`src/rtl/tone_detect_pkg.sv`:
```
// Shared DSP constants for the tone detector and its sibling filter blocks:
// default parameters, FSM state encodings and the saturating magnitude helper.
package tone_detect_pkg;

  localparam int LOG2_N_DEF   = 6;
  localparam int HOLD_ON_DEF  = 3;
  localparam int HOLD_OFF_DEF = 3;
  localparam int CNT_W        = 8;

  typedef enum logic [1:0] {
    ST_OFF       = 2'd0,
    ST_ARMING    = 2'd1,
    ST_ON        = 2'd2,
    ST_RELEASING = 2'd3
  } tone_state_e;

  // |x| with the single unrepresentable case -32768 clamped to 32767
  function automatic logic [15:0] sat_abs(input logic [15:0] x);
    logic [15:0] r;
    if (x == 16'h8000) begin
      r = 16'h7FFF;
    end else if (x[15]) begin
      r = ~x + 16'd1;
    end else begin
      r = x;
    end
    return r;
  endfunction

endpackage

```
`src/rtl/tone_detect_fs_edge.sv`:
```
// Double-flop edge detector for the sample-rate strobe; rise/fall are one-clk
// pulses derived from the two synchronising flops.
module fs_edge (
  input  logic clk,
  input  logic rst,
  input  logic f_s,
  output logic rise,
  output logic fall
);

  logic pls0_q;
  logic pls1_q;

  // strobe history shift register
  always_ff @(posedge clk or negedge rst) begin
    if (!rst) begin
      pls0_q <= 1'b0;
      pls1_q <= 1'b0;
    end else begin
      pls0_q <= f_s;
      pls1_q <= pls0_q;
    end
  end

  assign rise = pls0_q & ~pls1_q;
  assign fall = pls1_q & ~pls0_q;

endmodule

```
`src/rtl/tone_detect.sv`:
```
// Block-averaged magnitude level meter with hysteretic on/off tone decision.
// Samples are taken on the falling edge of f_s, after the upstream filter settles.
module tone_detect
  import tone_detect_pkg::*;
#(
  parameter int LOG2_N   = LOG2_N_DEF,
  parameter int HOLD_ON  = HOLD_ON_DEF,
  parameter int HOLD_OFF = HOLD_OFF_DEF
) (
  input  logic        clk,
  input  logic        rst,
  input  logic        f_s,
  input  logic [15:0] din,
  input  logic [15:0] thr_on,
  input  logic [15:0] thr_off,
  output logic [15:0] level,
  output logic        level_vld,
  output logic        det
);

  localparam int ACC_W = 16 + LOG2_N;

  logic              fall_s;
  logic [15:0]       mag_q;
  logic              e_q;
  logic [ACC_W-1:0]  acc_q;
  logic [ACC_W-1:0]  sum_s;
  logic [LOG2_N-1:0] smp_cnt_q;
  logic [15:0]       level_q;
  logic              level_vld_q;
  tone_state_e       state_q;
  logic [CNT_W-1:0]  cnt_q;
  logic [CNT_W-1:0]  cnt_inc_s;
  logic              det_q;
  logic              above_on_s;
  logic              below_off_s;

  fs_edge u_fs_edge (
    .clk  (clk),
    .rst  (rst),
    .f_s  (f_s),
    .rise (),
    .fall (fall_s)
  );

  assign sum_s       = acc_q + ACC_W'(mag_q);
  assign cnt_inc_s   = cnt_q + {{(CNT_W-1){1'b0}}, 1'b1};
  assign above_on_s  = (level_q >= thr_on);
  assign below_off_s = (level_q < thr_off);

  // magnitude capture, accumulation and block-end level update
  always_ff @(posedge clk or negedge rst) begin
    if (!rst) begin
      mag_q       <= 16'd0;
      e_q         <= 1'b0;
      acc_q       <= {ACC_W{1'b0}};
      smp_cnt_q   <= {LOG2_N{1'b0}};
      level_q     <= 16'd0;
      level_vld_q <= 1'b0;
    end else begin
      level_vld_q <= 1'b0;
      e_q         <= fall_s;
      if (fall_s) begin
        mag_q <= sat_abs(din);
      end
      if (e_q) begin
        smp_cnt_q <= smp_cnt_q + {{(LOG2_N-1){1'b0}}, 1'b1};
        if (&smp_cnt_q) begin
          level_q     <= sum_s[LOG2_N +: 16];
          level_vld_q <= 1'b1;
          acc_q       <= {ACC_W{1'b0}};
        end else begin
          acc_q <= sum_s;
        end
      end
    end
  end

  // hysteresis FSM, advanced only on a fresh level
  always_ff @(posedge clk or negedge rst) begin
    if (!rst) begin
      state_q <= ST_OFF;
      cnt_q   <= {CNT_W{1'b0}};
      det_q   <= 1'b0;
    end else if (level_vld_q) begin
      case (state_q)
        ST_OFF: begin
          if (above_on_s && HOLD_ON <= 1) begin
            state_q <= ST_ON;
            cnt_q   <= {CNT_W{1'b0}};
            det_q   <= 1'b1;
          end else if (above_on_s) begin
            state_q <= ST_ARMING;
            cnt_q   <= cnt_inc_s;
            det_q   <= 1'b0;
          end else begin
            cnt_q <= {CNT_W{1'b0}};
            det_q <= 1'b0;
          end
        end
        ST_ARMING: begin
          if (above_on_s && cnt_inc_s >= CNT_W'(HOLD_ON)) begin
            state_q <= ST_ON;
            cnt_q   <= {CNT_W{1'b0}};
            det_q   <= 1'b1;
          end else if (above_on_s) begin
            cnt_q <= cnt_inc_s;
            det_q <= 1'b0;
          end else begin
            state_q <= ST_OFF;
            cnt_q   <= {CNT_W{1'b0}};
            det_q   <= 1'b0;
          end
        end
        ST_ON: begin
          if (below_off_s && HOLD_OFF <= 1) begin
            state_q <= ST_OFF;
            cnt_q   <= {CNT_W{1'b0}};
            det_q   <= 1'b0;
          end else if (below_off_s) begin
            state_q <= ST_RELEASING;
            cnt_q   <= cnt_inc_s;
            det_q   <= 1'b1;
          end else begin
            cnt_q <= {CNT_W{1'b0}};
            det_q <= 1'b1;
          end
        end
        ST_RELEASING: begin
          if (below_off_s && cnt_inc_s >= CNT_W'(HOLD_OFF)) begin
            state_q <= ST_OFF;
            cnt_q   <= {CNT_W{1'b0}};
            det_q   <= 1'b0;
          end else if (below_off_s) begin
            cnt_q <= cnt_inc_s;
            det_q <= 1'b1;
          end else begin
            state_q <= ST_ON;
            cnt_q   <= {CNT_W{1'b0}};
            det_q   <= 1'b1;
          end
        end
        default: begin
          state_q <= ST_OFF;
          cnt_q   <= {CNT_W{1'b0}};
          det_q   <= 1'b0;
        end
      endcase
    end else begin
      state_q <= state_q;
    end
  end

  assign level     = level_q;
  assign level_vld = level_vld_q;
  assign det       = det_q;

endmodule

```
`config.mk`:
```
export PLATFORM = ihp-sg13g2
export DESIGN_NAME = tone_detect
export DESIGN_NICKNAME = d
export VERILOG_FILES = /design/src/rtl/tone_detect_pkg.sv /design/src/rtl/tone_detect_fs_edge.sv /design/src/rtl/tone_detect.sv
export SDC_FILE = /design/constraint.sdc
export NUM_CORES = 1
export LEC_CHECK = 0
export BUFFER_PORTS_ARGS = -buffer_cell sg13g2_buf_2
export CAP_MARGIN = 20
export CELL_PAD_IN_SITES_DETAIL_PLACEMENT = 1
export CELL_PAD_IN_SITES_GLOBAL_PLACEMENT = 1
export CORE_UTILIZATION = 42
export CTS_BUF_LIST = sg13g2_buf_2
export DETAILED_ROUTE_END_ITERATION = 10
export PLACE_DENSITY = 0.75
export SLEW_MARGIN = 10
export SYNTH_ARGS = -nofsm -noshare
export SYNTH_HDL_FRONTEND = slang
export SYNTH_SLANG_ARGS = --single-unit
export TNS_END_PERCENT = 100
```
`constraint.sdc`:
```
create_clock -name clk -period 1.42 [get_ports clk]
set_input_delay 0.284 -clock clk [delete_from_list [all_inputs] [get_ports clk]]
set_output_delay 0.284 -clock clk [all_outputs]
set_load 0.03 [all_outputs]
```
* After elaboration in Yosys (flattened, before gate mapping) *
Index checks and enable logic that the tools add are counted.

storage, ports and cells
  bits in registers = 75
  logic and storage cells = 55
  input bits = 51
  output and inout bits = 18

cells by class
  $lt $le $gt $ge = 3
  add/subtract/negate cells = 4
  reduce and logical (&&, ||, !) cells = 6
  mux-type cells = 20
  equal/unequal tests = 8
  bitwise gates (word level) = 3

operators by type and width
  kind                   number
  $mux 16                2
  $mux 8                 4
  $pmux 8 s4             1
  $add 22x16->22         1
  $mux 22                1
  $add 16x1->16 const B  1
  $eq 16x16->1 const B   1
  $ge 16x16->1           1
  $lt 16x16->1           1
  $not 16->16            1
  $mux 2                 6
  $add 8x1->8 const B    1
  $ge 8x2->1 const B     1
  $pmux 2 s4             1
  $reduce_and 7->1       1
  $add 6x1->6 const B    1
  $ne 3x3->1 const B     2
  $reduce_and 6->1       1
  $reduce_and 5->1       1
  $eq 2x2->1 const B     2
  $mux 1                 4
  $ne 2x2->1 const B     2
  $pmux 1 s4             1
  $eq 2x1->1 const B     1
  4 further kinds        5

* Longest topological paths before layout *
Gate-level depths: netlist of run 1.

  depth after elaboration = 5
  mapped depth = 11
  mapped depth without buffers = 9

* By module *
From an unflattened synthesis of run 1, not the netlist that was laid out.

second synthesis, totals
  cell total of the unflattened synthesis = 628
  area total of the unflattened synthesis = 8,960.3 um2

modules (own cells, without submodules)
  module       cells an instance  instances  seq. area each (um2)  area an instance (um2)
  tone_detect  624                1          3,527.2               8,844.2
  fs_edge      4                  1          98.0                  116.1

* Worst setup path after synthesis of run 1 *
OpenSTA, ideal clock, no wires.

  path kind = reg-to-reg
  from = reg acc_q[0]
  to = reg acc_q[21]
  setup slack = -129 ps
  clock period less this slack = 1,549 ps
  buffers on the path = 1
  library setup time = 121 ps
  cell stages (with the launch flop) = 11
  data arrival time = 1,427 ps
  required time = 1,299 ps
  path through = dfrbpq_1 > nand3_1 > a221oi_1 > nor3_2 > a21oi_2 > nand2_2 > o21ai_1 > buf_4 > nand4_1 > and3_1 > or3_1

between the ends
  word-level cells in the longest chain between the ends = 2

RTL lines
  item                    RTL line           RTL
  from (decl)             tone_detect.sv:26  logic [ACC_W-1:0] acc_q;
  from (signal assigned)  tone_detect.sv:56  acc_q <= {ACC_W{1'b0}};
  from (signal assigned)  tone_detect.sv:71  acc_q <= {ACC_W{1'b0}};
  from (signal assigned)  tone_detect.sv:73  acc_q <= sum_s;
  $add 22x16->22          tone_detect.sv:46  assign sum_s = acc_q + ACC_W'(mag_q);
  $mux 22                 tone_detect.sv:68  if (&smp_cnt_q) begin

No other way between the ends.
A chain may end at the register's enable or synchronous reset.

* Worst setup path in the final report of run 1 *
  from = reg acc_q[6]
  to = reg acc_q[21]

Same word-level chain as after synthesis.

==> out/qor.txt, run 1 <==
Post-Syn Area per Cell -> 14.4 um2
PD cells -> 657 nW/um2
Worst setup margin -> -251 ps
Port Buffers -> 68
Combinational power share -> 0.382
DR vias/cell -> 5.94
Pint -> 0.00504 W
Switch share -> 0.316
Core Area -> 21000 um2
Synth Instances -> 624
Max Slew Vio Count -> 0
Post-synth net total -> 675
Failing checks -> max-fanout violations, negative setup slack
Post-synth top area share -> 0.403
CTS H-tree lvls -> 4
Fmax -> 0.598 GHz
Critical Path RT -> 1650 ps
Most common cell after layout, fill and taps aside -> buf_1
Maximum fanout along the worst path -> 5
Synth Flop Type -> dfrbpq_1
Tapcells -> 0
Netlist cell types -> 33
Clk_skew -> 21.2 ps
Headroom to the max-slew limit -> 0.884
Via count -> 5153
Area Growth Syn to Fin -> 24.5%
# setup viols final -> 40
DIE WIDTH -> 181 um
Status -> finished, violations left
Critical path arrival -> 1900 ps
Synth top area cells -> dfrbpq_1, o21ai_1, xnor2_1
Diodes inserted -> 0
Fin nets -> 906
Overflow after GRT -> 0
Initial drt markers -> 317
R2r setup slk -> -250 ps
Critical path startpoint category -> flop
Reg-to-Reg Start -> acc_q[6]
Pre-Repair DR Iteration Count -> 4
Max-fanout violation count -> 1
Fin. Hold Viols -> 0
Reg2reg end -> acc_q[21]
Area leader, netlist -> dfrbpq_1
WL/cell -> 24.9 um
Worst Setup SP -> acc_q[6]
Final WL -> 21600 um
Clk slew on worst S/H paths -> 80 ps
Synth Register Bits -> 74
Worst-skew pair later-pin latency -> 350 ps
Clock share of power -> 0.119
Die area -> 32900 um2
Max VDD drop -> 11.1 mV
Initial antenna violation count -> 0
Worst hold path type -> primary input to flop
Hpwl dp -> 16200 um
CTS sink count -> 74
Fin crit share -> 1.18
Register area share after synthesis -> 0.403
Wl on Metal2 -> 11700 um
First-pass GRT wire length -> 34500 um
Final min period -> 1670 ps
P_sw -> 0.00232 W
# rows -> 38
TritonCTS buffer count -> 17
Hold Slack -> 149 ps
Fillers -> 1555
FF-to-FF path depth -> 11
Root buf cell -> buf_2
DRC Markers -> 0
P_leak -> 566 nW
Share of cells above drive strength 1 -> 0.214
WL Metal3 -> 9280 um
CTS tree -> done
Multi-input logic area -> 4870 um2
Metal4 wire length -> 681 um
RSZ-0062 raised after global routing -> yes
Register area -> 3650 um2
CP Capture Type -> flop
Initial Util -> 0.429
Post-synthesis cell area -> 9000 um2
Max Cap Viol -> 0
Critical Path Sink -> acc_q[21]
Total power -> 0.00736 W
Final Util -> 0.535
DIE HEIGHT -> 181 um
Synth warn -> 1
Worst Tran Pin Value -> 292 ps
Crit Path Class -> flop to flop
Final ANT Viol Nets -> 0
Total GRT Usage -> 0.0886
Largest net degree at the start of global routing -> 17
Flop pwr share -> 0.499
Bufs on Longest Clock Path -> 2
Vias in the first global route -> 5353
Gpl congestion -> 0.537
Commonest non-fill, non-tap cells in the layout -> buf_1, buf_2, o21ai_1, dfrbpq_1, inv_1
Number of I/O pins -> 69
## layout make-up
cell class / count / area share
Inverter: 52 / 0.0254
Sequential cell: 74 / 0.326
Timing Repair Buffer: 251 / 0.190
Clock inverter: 6 / 0.00291
Clock buffer: 26 / 0.0210
Multi-Input combinational cell: 459 / 0.435
## stage by stage
stage	area, um2	instances	TNS (ps)	worst slack [ps]
after floorplan	9030	624	-552	-63.9
after global placement	10400	806	-4800	-191
after detailed placement	10400	806	-8370	-248
after CTS	11000	862	-4460	-200
after global routing	11200	868	-10970	-407
final	11200	868	-5860	-251
## worst max-delay path, cell delays in order (launching register included)
cell and delay, ps:
dfrbpq_2 240, a21oi_1 80, a22oi_1 170, nand3_1 140, nand4_1 120, nand2_2 80
o21ai_1 150, buf_2 150, nand4_1 100, buf_2 120, and3_1 80, or3_1 140
## metal layers
metal / share of wire / vias to the layer above / GRT usage
Metal1: - / 2675 / -
Metal2: 0.54 / 2384 / 0.230
Metal3: 0.43 / 92 / 0.134
Metal4: 0.031 / 2 / 0.00246
Metal5: 0 / - / 0
## registers in the layout, summed over array words and instances (netlist names)
register / flops
acc_q: 22
cnt_q: 8
det: 1
e_q: 1
level: 16
level_vld: 1
mag_q: 15
smp_cnt_q: 6
state_q: 2
u_fs_edge.pls0_q: 1
u_fs_edge.pls1_q: 1
## cells by family after synthesis
family | count (synthesis) | share of synthesized area
compound gates | 176 | 0.200
xor+xnor | 56 | 0.0903
buf+inv | 91 | 0.0756
flops | 74 | 0.403
mux | 4 | 0.00806
simple gates | 223 | 0.224
## power by group through the flow
stage | combinational [W] | clock (W) | sequential [W]
2_1_floorplan | 0.00169 | 0 | 0.00353
3_3_place_gp | 0.00219 | 0 | 0.00365
3_5_place_dp | 0.00233 | 0 | 0.00368
4_1_cts | 0.00262 | 0.000885 | 0.00365
5_1_grt | 0.00310 | 0.000985 | 0.00371
6_report | 0.00281 | 0.000878 | 0.00367
## worst min-delay path by stage
stage                                start          endpoint  slack (ps)  depth (start not counted)
after floorplan           u_fs_edge.pls0_q  u_fs_edge.pls1_q         190                          0
after global placement    u_fs_edge.pls0_q  u_fs_edge.pls1_q         200                          0
after detailed placement  u_fs_edge.pls0_q  u_fs_edge.pls1_q         200                          0
after CTS                              f_s  u_fs_edge.pls0_q          10                          1
after global routing               din[10]         mag_q[10]         100                          3
final                              din[10]         mag_q[10]         150                          3
## cells in the mapped netlist (19+ instances only)
library cell / count
nand2b_1: 27
xor2_1: 19
o21ai_1: 77
xnor2_1: 37
inv_1: 52
nor2_1: 30
a21oi_1: 37
buf_1: 24
a21o_1: 23
nand2_1: 58
a22oi_1: 26
dfrbpq_1: 74
## what timing repair did
action | CTS | global route
pin swaps | 30 | 42
setup buffers | 24 | 10
resized for setup | 30 | 32
hold endpoints to repair | 0 | 1
setup endpoints to repair | 40 | 44
hold buffers | 0 | 1
(Power assumes the default switching activity.)
==> run 2, diff against run 1 <==
Settings changed: PLACE_DENSITY 0.75 to not set, PLACE_DENSITY_LB_ADDON set to 0.1, RECOVER_POWER set to 25.
==> out/qor.txt, run 2 (synthesis results as in run 1) <==
Status -> finished, violations left
Failing checks -> max-fanout violations, negative setup slack
CP Capture Type -> flop
Max Cap Viol -> 0
WL Metal3 -> 9190 um
CTS H-tree lvls -> 4
Metal4 wire length -> 589 um
Area Growth Syn to Fin -> 23.7%
Final Util -> 0.531
Largest net degree at the start of global routing -> 17
DIE HEIGHT -> 181 um
Crit Path Class -> flop to flop
Overflow after GRT -> 0
Max Slew Vio Count -> 0
Vias in the first global route -> 5387
Initial antenna violation count -> 0
Worst Tran Pin Value -> 234 ps
Clk_skew -> 20.5 ps
Gpl congestion -> 0.530
CP peak stage delay -> 230 ps
DR vias/cell -> 5.80
WL/cell -> 23.9 um
Fin nets -> 912
Worst-skew pair later-pin latency -> 350 ps
Crit path max-delay cell type -> dfrbpq_1
CTS tree -> done
Critical Path RT -> 1660 ps
# setup viols final -> 36
Placed Cells -> 812
Final WL -> 20900 um
Max VDD drop -> 8.73 mV
Final ANT Viol Nets -> 0
Crit path cell chain -> buf_2 -> a22oi_1 -> o21ai_1 -> nand2_1 -> a21o_1 -> o21ai_1 -> buf_1 -> nand4_1 -> buf_2 -> and3_1 -> or3_1
TritonCTS buffer count -> 17
Largest Register -> acc_q
Port Buffers -> 68
Fmax -> 0.647 GHz
Number of I/O pins -> 69
Hold Slack -> 144 ps
Setup TNS -> -2390 ps
Wl on Metal2 -> 11100 um
Diodes inserted -> 0
Fillers -> 1565
Maximum fanout along the worst path -> 4
PD cells -> 649 nW/um2
Core Area -> 21000 um2
Initial drt markers -> 230
Fin. Hold Viols -> 0
CTS sink count -> 74
RSZ-0062 raised after global routing -> yes
Total power -> 0.00723 W
Hpwl dp -> 16400 um
Initial Util -> 0.429
First-pass GRT wire length -> 33900 um
DRC Markers -> 0
Share of cells above drive strength 1 -> 0.204
Largest register FFs -> 22
Total GRT Usage -> 0.0871
Die area -> 32900 um2
DIE WIDTH -> 181 um
P_leak -> 571 nW
Pre-Repair DR Iteration Count -> 4
Max-fanout violation count -> 1
Final cell count without fillers -> 873
Tapcells -> 0
Most common cell after layout, fill and taps aside -> buf_1
Worst setup margin -> -126 ps
Worst hold path type -> primary input to flop
Headroom to the max-slew limit -> 0.907
Commonest non-fill, non-tap cells in the layout -> buf_1, buf_2, o21ai_1, inv_1, nand2_1
Critical path arrival -> 1790 ps
Root buf cell -> buf_2
# rows -> 38
Via count -> 5064
Clk slew on worst S/H paths -> 70 ps
Fin crit share -> 1.09
Final min period -> 1550 ps
Bufs on Longest Clock Path -> 2
Critical path startpoint category -> flop
## run 2: worst max-delay path: cells and delay by family, from the launching register on
| kind | cells | cell delay, ps |
|---|---|---|
| and+or+nand+nor | 4 | 380 |
| DFF | 1 | 230 |
| AOI/OAI and AO/OA | 4 | 500 |
| buffers and inverters | 3 | 330 |
## run 2: final timing paths
kind / from / endpoint / slack (ps) / cells past startpoint
setup reg to reg: mag_q[12] / acc_q[21] / -130 / 11
min in group asynchronous: rst / mag_q[6] / 260 / 1
setup / recovery: mag_q[12] / acc_q[21] / -130 / 11
hold / removal: din[5] / mag_q[5] / 140 / 3
hold reg to reg: u_fs_edge.pls0_q / u_fs_edge.pls1_q / 220 / 0
max in group asynchronous: rst / level[15] / 660 / 3
## run 2: final cells by class
cell class,instances,area (um2),share of cell area
clock buffer,25,227,0.0204
clock inverter,6,32.7,0.00293
inverter,52,285,0.0256
multi-input combinational,459,4850,0.436
sequential,74,3660,0.329
timing repair buffer,257,2080,0.186
## run 2: per-stage QoR
step | setup slack (ps) | instance area (um2)
after global routing | -284 | 11100
final | -126 | 11100
after global placement | -174 | 10400
after CTS | -126 | 11000
after detailed placement | -237 | 10400
after floorplan | -63.9 | 9030
## run 2: timing repair
item	4_1_cts	5_1_grt
resized for setup	29	22
endpoints found under the setup margin	39	43
setup buffers	18	14
hold buffers	1	0
pin swaps	26	39
endpoints found under the hold margin	1	0
## run 2: power breakdown
group          internal (W)  total (W)  switching [W]
Clock              0.000352   0.000857       0.000504
Combinational       0.00130    0.00276        0.00146
Sequential          0.00334    0.00361       0.000271
## run 2: per-layer routing
layer | up-vias | part of all wire | track usage
Metal3 | 83 | 0.44 | 0.134
Metal5 | - | 0 | 0
Metal2 | 2304 | 0.53 | 0.222
Metal1 | 2677 | - | -
Metal4 | 0 | 0.028 | 0.00205
==> run 3, diff against run 2 <==
Settings changed: CORE_UTILIZATION 42 to 40.
==> out/qor.txt, run 3 (synthesis results as in run 1) <==
Status -> finished, violations left
Failing checks -> max-fanout violations, negative setup slack
CTS sink count -> 74
Initial Util -> 0.409
Largest net degree at the start of global routing -> 17
Commonest non-fill, non-tap cells in the layout -> buf_1, buf_2, o21ai_1, inv_1, dfrbpq_1
First-pass GRT wire length -> 34100 um
Largest register FFs -> 22
WL/cell -> 24.8 um
Worst-skew pair later-pin latency -> 350 ps
Register area -> 3660 um2
DRC Markers -> 0
TritonCTS buffer count -> 17
FF-to-FF path depth -> 11
Max Slew Vio Count -> 0
P_leak -> 634 nW
Fin crit share -> 1.14
Fin. Hold Viols -> 0
Critical Path RT -> 1640 ps
Worst setup margin -> -201 ps
Vias in the first global route -> 5304
Final min period -> 1620 ps
Critical path startpoint category -> flop
Worst Tran Pin Value -> 276 ps
# rows -> 39
DP Worst Slack -> -284 ps
Critical path arrival -> 1840 ps
Gpl congestion -> 0.489
Die area -> 34200 um2
Final ANT Viol Nets -> 0
CP Capture Type -> flop
Initial drt markers -> 291
Max Cap Viol -> 0
Via count -> 5117
DIE HEIGHT -> 185 um
Pre-Repair DR Iteration Count -> 4
Final WL -> 21700 um
Crit Path Class -> flop to flop
Total GRT Usage -> 0.0862
Bufs on Longest Clock Path -> 2
Total power -> 0.00719 W
Worst hold path type -> primary input to flop
Multi-input logic area -> 4890 um2
Most common cell after layout, fill and taps aside -> buf_1
Clk slew on worst S/H paths -> 70 ps
Port Buffers -> 68
Max-fanout violation count -> 1
RSZ-0062 raised after global routing -> yes
# setup viols final -> 37
Setup TNS -> -2960 ps
Fin nets -> 912
DR vias/cell -> 5.85
Fillers -> 1613
Root buf cell -> buf_2
Tapcells -> 0
Placed Cells -> 812
Initial antenna violation count -> 0
Hpwl dp -> 16900 um
Share of cells above drive strength 1 -> 0.214
Core Area -> 22000 um2
Largest Register -> acc_q
Maximum fanout along the worst path -> 5
Number of I/O pins -> 69
Max VDD drop -> 15.5 mV
CTS H-tree lvls -> 4
Diodes inserted -> 0
Area Growth Syn to Fin -> 25.2%
Headroom to the max-slew limit -> 0.890
CTS tree -> done
PD cells -> 638 nW/um2
Hold-critical path depth -> 3
DIE WIDTH -> 185 um
Hold Slack -> 150 ps
Final cell count without fillers -> 874
Overflow after GRT -> 0
Clk_skew -> 23.6 ps
Fmax -> 0.617 GHz
run 3: cell types whose count changed in the layout (fill, tap and decap cells not counted), sizes merged:
cell / change
buf: +1
run 3: per-layer routing:
layer,routed length [um],GRT usage
Metal2,11900,0.228
Metal3,9200,0.127
Metal4,615,0.000788
Metal5,0,0
run 3: critical path, stage by stage, from the launching register on:
cell,delay [ps]
dfrbpq_2,230
a21oi_2,70
a22oi_1,150
nand3_1,120
nand4_1,100
buf_2,110
nand3_1,140
o21ai_1,150
buf_1,130
mux2_1,160
or2_1,100
a21oi_1,60
run 3: through the flow:
| stage | instance area [um2] | util |
|---|---|---|
| 3_5_place_dp | 10500 | 0.477 |
| 4_1_cts | 11100 | 0.503 |
| 3_3_place_gp | 10500 | 0.477 |
| 5_1_grt | 11300 | 0.512 |
| 2_1_floorplan | 9030 | - |
| 6_report | 11300 | 0.512 |
run 3: layout make-up:
cell class / count / area share
clock inverter: 6 / 0.00290
inverter: 52 / 0.0253
clock buffer: 26 / 0.0209
timing repair buffer: 257 / 0.192
multi-input combinational: 459 / 0.434
sequential: 74 / 0.325
run 3: timing repair:
| action | in CTS | in global routing |
|---|---|---|
| gates cloned | 0 | 0 |
| endpoints found under the hold margin | 0 | 1 |
| gates resized for setup | 31 | 30 |
| setup endpoints to repair | 43 | 44 |
| setup buffers | 24 | 11 |
| pin swaps | 35 | 40 |
| hold buffers | 0 | 1 |
run 3: path summary, 6_finish.rpt:
path / startpoint / to / slack, ps
worst max-delay path: acc_q[6] / level[8] / -200
worst min-delay path: din[5] / mag_q[5] / 150
worst max register to register: acc_q[6] / level[8] / -200
worst min register to register: u_fs_edge.pls0_q / u_fs_edge.pls1_q / 220
max in group asynchronous: rst / acc_q[21] / 560
min in group asynchronous: rst / acc_q[7] / 320
run 3: report_power, final:
group	total (W)	switching, W	internal, W
Clock	0.000891	0.000525	0.000366
Sequential	0.00363	0.000292	0.00334
Combinational	0.00267	0.00144	0.00123
Total	0.00719	0.00225	0.00494
